### src/rtl/mash_nstage.sv
// mash_nstage: MASH 1-1-..-1 sigma-delta modulator with run-time order select and LFSR LSB dither
module mash_nstage #(
    parameter int          WIDTH     = 24,
    parameter int          MAX_ORDER = 4,
    parameter logic [14:0] LFSR_SEED = 15'h0001
) (
    input  logic                    clk,
    input  logic                    rst,
    input  logic                    en_i,
    input  logic                    load_valid_i,
    output logic                    load_ready_o,
    input  logic [WIDTH-1:0]        x_i,
    input  logic [2:0]              order_i,
    input  logic                    dither_en_i,
    output logic signed [4:0]       y_o,
    output logic [WIDTH-1:0]        e_o,
    output logic                    busy_o
);
    typedef enum logic [1:0] {IDLE, RUN, FLUSH} state_t;
    state_t           state, state_nx;
    logic [WIDTH-1:0] x_reg;
    logic [2:0]       order_reg, order_cl;
    logic             dither_reg, accept, step;
    logic [14:0]      lfsr;
    logic [WIDTH-1:0] acc [1:MAX_ORDER];
    logic [WIDTH:0]   in_w [1:MAX_ORDER+1];
    logic [WIDTH:0]   sum [1:MAX_ORDER];
    logic [4:0]       d [1:MAX_ORDER+1];
    logic [4:0]       dz [2:MAX_ORDER+1];
    logic [WIDTH-1:0] e_nx;
    int               m;

    always_comb begin
        m = int'(order_reg);
        order_cl = (order_i == 3'd0) ? 3'd1 : (order_i > 3'(MAX_ORDER)) ? 3'(MAX_ORDER) : order_i;
        accept = load_valid_i && load_ready_o;
        state_nx = !en_i ? IDLE : (state == RUN && accept && order_cl != order_reg) ? FLUSH : RUN;
        // accumulators only advance on RUN->RUN edges; entry, exit and flush edges clear them
        step = (state == RUN) && (state_nx == RUN);
        in_w[1] = {1'b0, x_reg} + {{WIDTH{1'b0}}, dither_reg & lfsr[0]};
        for (int k = 1; k <= MAX_ORDER; k++) begin
            sum[k] = (k <= m) ? {1'b0, acc[k]} + in_w[k] : '0;
            in_w[k+1] = {1'b0, sum[k][WIDTH-1:0]};
        end
        d[MAX_ORDER+1] = '0;
        for (int k = MAX_ORDER; k >= 1; k--)
            d[k] = {4'd0, sum[k][WIDTH]} + ((k < m) ? d[k+1] - dz[k+1] : 5'd0);
        e_nx = '0;
        for (int k = 1; k <= MAX_ORDER; k++)
            e_nx = (k == m) ? sum[k][WIDTH-1:0] : e_nx;
    end

    always_ff @(posedge clk) begin
        if (rst) begin
            state        <= IDLE;
            x_reg        <= '0;
            order_reg    <= 3'd1;
            dither_reg   <= 1'b0;
            lfsr         <= LFSR_SEED;
            busy_o       <= 1'b0;
            load_ready_o <= 1'b1;
            y_o          <= '0;
            e_o          <= '0;
            for (int k = 1; k <= MAX_ORDER; k++) acc[k] <= '0;
            for (int k = 2; k <= MAX_ORDER + 1; k++) dz[k] <= '0;
        end else begin
            state        <= state_nx;
            busy_o       <= state_nx != IDLE;
            load_ready_o <= state_nx != FLUSH;
            if (accept) begin
                x_reg      <= x_i;
                order_reg  <= order_cl;
                dither_reg <= dither_en_i;
            end
            if (state == RUN) lfsr <= {lfsr[13:0], lfsr[14] ^ lfsr[13]};
            y_o <= step ? d[1] : '0;
            e_o <= step ? e_nx : '0;
            for (int k = 1; k <= MAX_ORDER; k++) acc[k] <= step ? sum[k][WIDTH-1:0] : '0;
            for (int k = 2; k <= MAX_ORDER + 1; k++) dz[k] <= step ? d[k] : '0;
        end
    end
endmodule

### config.mk
export PLATFORM = asap7
export DESIGN_NAME = mash_nstage
export DESIGN_NICKNAME = d
export VERILOG_FILES = /design/src/rtl/mash_nstage.sv
export SDC_FILE = /design/constraint.sdc
export NUM_CORES = 1
export LEC_CHECK = 0
export BUFFER_PORTS_ARGS = -buffer_cell BUFx2_ASAP7_75t_R
export CORE_ASPECT_RATIO = 1.4
export CORE_MARGIN = 2
export CORE_UTILIZATION = 60
export CORNER = WC
export CTS_CLUSTER_SIZE = 24
export DETAILED_ROUTE_END_ITERATION = 6
export GPL_TIMING_DRIVEN = 0
export PLACE_DENSITY_LB_ADDON = 0.3
export SETUP_SLACK_MARGIN = 50.0
export SLEW_MARGIN = 0
export SYNTH_ARGS = -nofsm -noshare
export SYNTH_HDL_FRONTEND = slang
export SYNTH_SLANG_ARGS = --single-unit
### constraint.sdc
# times in ps, capacitances in fF
create_clock -name clk -period 2790 [get_ports clk]
set_input_delay 279 -clock clk [delete_from_list [all_inputs] [get_ports clk]]
set_output_delay 279 -clock clk [all_outputs]
set_load 1 [all_outputs]
======== Word-level counts from Yosys, hierarchy flattened ========
Memory sizes are Yosys's and may differ from the RTL's.
Index checks and enable logic that the tools add are counted.
word-level totals
  flip-flop bits (word level) ............. 76
  bits in latches ......................... 0
  RAM bits ................................ 116
  bits in read-only memories .............. 0
  input bits .............................. 32
  output and inout bits ................... 31
  memories kept ........................... 2
memories
  memory  depth  width  read ports  clocked after memory_dff  write ports  RTL line  text
  acc     4      24     4           0                         4            25        logic [WIDTH-1:0] acc [1:MAX_ORDER];
  dz      4      5      4           0                         4            29        logic [4:0] dz [2:MAX_ORDER+1];
operators by class
  add/subtract/negate cells ............... 13
  $mul .................................... 0
  divide/modulo/power cells ............... 0
  $lt $le $gt $ge ......................... 9
  eq/ne operators ......................... 8
  shift operators ......................... 0
  mux-type cells .......................... 34
  bitwise logic cells ..................... 11
  reductions and logical operators ........ 7
operators by type and width
  cell                                                                         number
  24-bit two-way mux                                                           12
  25-bit two-way mux                                                           4
  24-bit by 24-bit adder with 25-bit output                                    3
  5-bit two-way mux                                                            11
  24-bit by 1-bit adder with 25-bit output                                     1
  24-bit by 25-bit adder with 25-bit output                                    1
  1-bit by 5-bit adder with 5-bit output                                       4
  5-bit subtractor                                                             3
  3-bit equality test, first input constant                                    3
  1-bit bitwise OR                                                             8
  2-bit by 3-bit <= comparator with 1-bit output, first input constant         2
  2-bit by 3-bit less-than comparator with 1-bit output, first input constant  2
  3-bit two-way mux                                                            2
  1-bit by 5-bit subtractor with 5-bit output, first input constant            1
  2-bit by 1-bit equality test with 1-bit output, second input constant        2
  1-bit logical AND                                                            4
  2-bit two-way mux                                                            2
  2-bit by 3-bit equality test with 1-bit output, first input constant         1
  3-bit greater-than comparator, second input constant                         1
  1-bit by 3-bit <= comparator with 1-bit output, first input constant         1
  3-bit <= comparator, first input constant                                    1
  3-bit zero test                                                              1
  1-bit by 3-bit less-than comparator with 1-bit output, first input constant  1
  3-bit less-than comparator, first input constant                             1
  other kinds (8)                                                              10

======== Depth between registers and ports, before layout ========
Gate-level depths: netlist (run 1).
  word-level depth ........................ 20
  gate-level depth with buffers ........... 52
  mapped depth without buffers ............ 48

======== Least setup slack after synthesis (run 1) ========
Ideal clock, no wire load.
  kind .................................... register -> register
  start ................................... register order_reg[0]
  end ..................................... register y_o[4]
  setup time .............................. 28.2 ps
  data arrival time ....................... 2307.0 ps
  path slack .............................. 454.7 ps
  stages on the path, launching flop included .. 51
  buffers on the path ..................... 8
  clock period less this slack ............ 2335.3 ps
  cell sequence ........................... DFFHQNx1 > BUFx3 > NAND3x1 > BUFx4f > BUFx6f > BUFx6f > BUFx2 > BUFx2 > BUFx2 > AND2x2 > FAx1 > INVx1 > FAx1 > AO21x1 > FAx1 > INVx1 > FAx1 > INVx1 > [... 15 more ...] > AO31x2 > AOI211x1 > OR3x1 > AND2x2 > XOR2x2 > NOR2x1 > FAx1 > XNOR2x2 > INVx1 > OR3x1 > AOI21x1 > XNOR2x2 > FAx1 > INVx1 > FAx1 > OR3x1 > AOI21x1 > OA21x2
RTL lines
  element                 RTL line  text
  from (decl)             22        logic [2:0] order_reg, order_cl;
  from (signal assigned)  72        order_reg <= order_cl;
  to (signal assigned)    76        y_o <= step ? d[1] : '0;
  to (decl)               15        output logic signed [4:0] y_o,

==> flow_summary.ini, run 1 <==
[clocking]
cts_tree = built
htree_levels = 4
cts_root_buf = BUFx8
cts_sinks = 181
clock_latency_ps = 124
clkTransAtPathRegs_ps = 23
ctsHoldBuffers = 0
clockBufferDepth = 2
numCtsBuffers = 17

[sta]
period_needed_ps = 2635
setup-violations-final = 0
rsz0062_at_grt = no
skew_ps = 16.5
period_share_pct = 94.5
final_hold_viol_count = 0
tightest_slew_ps = 162
maxSlewHeadroom_pct = 49.4
slew_viol_final = 0
final.setup.tns_ps = 0
fmax_mhz = 379
holdWs_ps = 118

[floorplan]
core_region_area_um2 = 387
io_pins = 63
row_count = 86
die_h_um = 27.5
die-area_um2 = 570
die_w_um = 20.8
initial_utilization_pct = 60.9

[layout]
largest_reg_flops = 96
drive_above_1_share_pct = 42.9
fin_area_um2 = 255
diodes = 0
num-nets-final = 2029
area_delta_synth_final_pct = 7.94
n_fill_cell = 2061

[place]
dp_hpwl_mm = 4.42
place_area_um2 = 245
place_congestion = 0.607
port_buffers = 62

[global_route]
gr-total-overflow = 0
grt_pass1_wl_mm = 8.24
grt_max_degree = 20
grt.total_usage_pct = 11.2
first_global_vias = 15872

[logic_synthesis]
avgSynthCellArea_um2 = 0.124
syn_area_um2 = 236
synth_fp_nets = 1945
yosysWarnings = 3
yosys.area.top_type = DFFHQNx1
yosys-top-cells-count = DFFHQNx1, AND2x2, INVx1
synthTopCellsByArea = DFFHQNx1, XNOR2x2, AND2x2
synth-seq-cells = 181
ys.flop_type = DFFHQNx1
syn_inst = 1894
synth.most_common_cell = DFFHQNx1
netlist-cell-type-count = 57
synth_seq_area_share_pct = 22.4
async_reset_ff_share_pct = 0
synth.top_cell.area_share_pct = 22.4

[setup_path]
path_class = reg -> reg
cp_slowest_cell = FAx1
crit_path_end_kind = flop
crit_arrival_ps = 2733
crit_fanout = 10
worstPathRequired_ps = 2887
crit_path_max_incr_delay_ps = 112
start_kind = flop
path_common_cell = FAx1

[drt]
viasPerCell = 8.14
first_pass_iters = 4
postRouteAntennaNets = 0
drt_iter0_markers = 362
wirelength_mm = 5.43
wire_per_inst_um = 2.51
vias = 17615
drc = 0

[outcome]
status = completed

[power]
ir_worst_vdd_v = 0.000745
total_leakage_power_nw = 3370
power.density_nw_per_um2 = 676

[job]
drv_cap = 0

[min_path]
hp-class = reg -> reg
==> routing by layer <==
metal  GRT usage (%)  wire, µm
M3              25.6      2960
M6                 0         0
M7            0.0680         3
M5              2.51       145
M2              23.3      1820
M4              2.02       496
==> power breakdown <==
part	total (W)	switching, W	internal, W
combinational	0.0000415	0.0000214	0.0000174
clock	0.0000668	0.0000305	0.0000361
sequential	0.0000638	0.00000111	0.0000622
total	0.000172	0.0000530	0.000116
==> critical path, delay by kind of cell, from the launching register on <==
kind            cells  cell delay (ps)
flops               1               75
buf+inv            14              612
compound gates     12              557
fa+ha+maj          10              683
simple gates       12              551
xor+xnor            2              108
==> final cells by class <==
cell class	instances	area [µm²]	share of cell area, %
Multi-Input combinational cell	1420	164	64.5
Sequential cell	181	52.8	20.7
Buffer	144	12.3	4.82
Inverter	149	6.52	2.56
Clock buffer	18	5.42	2.13
Tap cell	172	5.02	1.97
Timing Repair Buffer	65	4.75	1.87
Clock inverter	14	3.53	1.39
==> through the flow <==
step	std cells	worst slack, ps	utilization, %	power [W]
2_1_floorplan	1894	455	-	0.000101
3_3_place_gp	2128	171	63.3	0.000106
3_5_place_dp	2128	151	63.3	0.000107
4_1_cts	2160	135	65.6	0.000172
5_1_grt	2163	68.2	65.7	0.000176
6_report	2163	155	65.7	0.000172
==> cells in the final DEF, fill, tap and decap left out, types with 39 or more instances in the layout <==
cell	instances
XNOR2x2	110
OA211x2	74
AO21x1	87
OR3x1	70
NAND2x1	135
BUFx2	176
AND3x1	106
AND2x2	158
XOR2x2	39
INVx1	149
DFFHQNx1	181
OA21x2	61
OR2x2	41
NOR2x1	75
==> path summary, 6_finish.rpt <==
kind / start / to / slack, ps / cells past startpoint
max: order_reg[0] / y_o[4] / 155 / 50
min: acc[0][96] / acc[0][96] / 118 / 3
max reg2reg: order_reg[0] / y_o[4] / 155 / 50
min reg2reg: acc[0][96] / acc[0][96] / 118 / 3
==> cells by family after synthesis <==
| family | Yosys count | share of synthesized area (%) |
|---|---|---|
| simple gates | 735 | 29.5 |
| flops | 181 | 22.4 |
| compound gates | 477 | 26.0 |
| fa+ha+maj | 55 | 3.65 |
| buf+inv | 293 | 7.97 |
| xor+xnor | 153 | 10.4 |
==> timing repair <==
| item | 4_1_cts | 5_1_grt |
|---|---|---|
| setup endpoints to repair | 0 | 1 |
| gates resized for setup | 0 | 0 |
| setup buffers | 0 | 3 |
No activity file was read; power rests on OpenSTA's default activity.
==> run 2: changes to the inputs <==
--- a/config.mk
+++ b/config.mk
@@ -5,6 +5,7 @@
 export SDC_FILE = /design/constraint.sdc
 export NUM_CORES = 1
 export LEC_CHECK = 0
+export ABC_AREA = 1
 export BUFFER_PORTS_ARGS = -buffer_cell BUFx2_ASAP7_75t_R
 export CORE_ASPECT_RATIO = 1.4
 export CORE_MARGIN = 2
==> run 2 against run 1 <==
Global-route usage shrank 0.67 points. Sequential power rose by 0.6%. Final cell count increased by 0.32%.
==> flow_summary.ini, run 2 <==
[outcome]
status = completed

[drt]
m2_length_mm = 1.55
wirelength_mm = 4.70
wire_per_inst_um = 2.16
first_pass_iters = 5
viasPerCell = 7.12
vias = 15441
wl_m4_um = 345
drt_iter0_markers = 253
drc = 0
route.m3.wl_mm = 2.72
postRouteAntennaNets = 0

[logic_synthesis]
synthTopCellsByArea = DFFHQNx1, AOI21x1, NOR2x1
synthSimpleGateAreaFrac_pct = 28.9
async_reset_ff_share_pct = 0
avgSynthCellArea_um2 = 0.116
synth_fp_nets = 1963
synth_comb_area_leader = simple AND/OR/NAND/NOR gates
yosysWarnings = 3
synth.top_cell.area_share_pct = 23.7
syn_area_um2 = 222
synthAdderAreaFrac_pct = 2.51
ys.flop_type = DFFHQNx1
netlist-cell-type-count = 41
synth.most_common_cell = INVx1
synth_compound_area_share_pct = 27.0
yosys.area.top_type = DFFHQNx1
synth_seq_area_share_pct = 23.7
synth-seq-cells = 181
yosys-top-cells-count = INVx1, NOR2x1, NAND2x1
syn_inst = 1912
synth_xor_area_share_pct = 9.02

[sta]
maxSlewHeadroom_pct = 43.4
skew_ps = 9.96
final.setup.tns_ps = 0
holdWs_ps = 76.1
rsz0062_at_grt = no
setup_slack_ps = 490
fmax_mhz = 435
slew_viol_final = 0
period_needed_ps = 2300
final_hold_viol_count = 0
tightest_slew_ps = 181
period_share_pct = 82.4
setup-violations-final = 0

[layout]
largest_reg_flops = 96
num-nets-final = 2043
drive_above_1_share_pct = 26.8
diodes = 0
layout_commonest_cell = INVx1
final_cell_mix = INVx1, NOR2x1, NAND2x1
area_delta_synth_final_pct = 7.59
fin_area_um2 = 239

[floorplan]
die-area_um2 = 543
row_count = 83
core_region_area_um2 = 363
io_pins = 63
die_h_um = 26.8
die_w_um = 20.3
initial_utilization_pct = 61.3

[power]
power.density_nw_per_um2 = 690
ir_worst_vdd_v = 0.000709
total_leakage_power_nw = 3040

[clocking]
numCtsBuffers = 17
cts_resized = 0
ctsHoldBuffers = 0
htree_levels = 4
cts_sinks = 181
cts_root_buf = BUFx8
clock_latency_ps = 117
cts_tree = built
clockBufferDepth = 2
clkTransAtPathRegs_ps = 20
post-cts-setup-buffers = 0

[global_route]
grt.total_usage_pct = 10.5
first_global_vias = 14828
gr-total-overflow = 0
grt_max_degree = 17
grt_pass1_wl_mm = 7.31

[place]
pre_cts_slack_ps = 490
place_congestion = 0.606
dp_hpwl_mm = 3.96
port_buffers = 61
place_area_um2 = 232

[setup_path]
path_common_cell = FAx1
worstPathRequired_ps = 2879
path_class = reg -> reg
start_kind = flop
cp_slowest_cell = FAx1
cp_num_buf_inv = 10
crit_fanout = 6
crit_arrival_ps = 2389
crit_path_end_kind = flop
cpLargestDelayFamily = adder cells
crit_path_max_incr_delay_ps = 137

[min_path]
hp-class = reg -> reg

[job]
drv_cap = 0
==> run 2: cell count changes after synthesis, moves of 61 or more <==
cell / change
OAI21x1: +127
XNOR2x2: -90
XOR2x2: +65
INVx1: +128
NAND2x1: +61
AND3x1: -78
NOR2x1: +146
AOI21x1: +151
==> run 2: worst register-to-register path: cells and delay by family (launching register included) <==
family / cells / stage delay (ps)
AO/OA/AOI/OAI: 14 / 447
XOR/XNOR: 1 / 65
adder cells (fa/ha/maj): 11 / 860
buffers and inverters: 10 / 292
flip-flops: 1 / 93
AND/OR/NAND/NOR: 15 / 516
==> run 2: path summary, 6_finish.rpt <==
check	startpoint	end	slack, ps	cells past startpoint
max	lfsr[0]	y_o[3]	490	51
min	lfsr[3]	lfsr[3]	76	1
max reg2reg	lfsr[0]	y_o[3]	490	51
min reg2reg	lfsr[3]	lfsr[3]	76	1
==> run 2: power breakdown <==
part,internal (W),switching [W],leakage (nW),total [W]
combinational,0.0000116,0.0000181,2400,0.0000321
clock,0.0000428,0.0000259,162,0.0000689
sequential,0.0000623,0.00000143,469,0.0000642
total,0.000117,0.0000454,3040,0.000165
==> run 2: per-layer routing <==
layer | global-route usage (%) | part of all wire (%) | up-vias
M7 | 0 | 0 | -
M6 | 0 | 0 | 0
M5 | 1.79 | 1.6 | 0
M4 | 1.90 | 7.3 | 75
M2 | 20.6 | 33 | 8498
M1 | - | - | 6223
M3 | 25.7 | 58 | 645
==> run 2: cell type report <==
class | instances | area, µm²
multi-input combinational | 1356 | 150
fill | 1963 | 124
sequential | 181 | 52.8
inverter | 293 | 13.1
clock buffer | 24 | 6.94
buffer | 82 | 6.63
tap | 166 | 4.84
timing repair buffer | 61 | 4.45
clock inverter | 7 | 0.656
==> run 2: per-stage QoR <==
step,total power (W),std cells,util (%)
floorplan,0.0000934,1912,-
global placement,0.0000976,2139,63.8
detailed placement,0.0000979,2139,63.8
CTS,0.000166,2170,65.9
global route,0.000169,2170,65.9
finish,0.000165,2170,65.9
==> run 2: cells by family (layout without fill, tap and decap cells) <==
family                     after synthesis  count (layout)
and+or+nand+nor                        668             668
AOI/OAI and AO/OA                      531             531
buffers and inverters                  375             467
DFF                                    181             181
xor gates and xnor gates               125             125
adders and majority gates               32              32
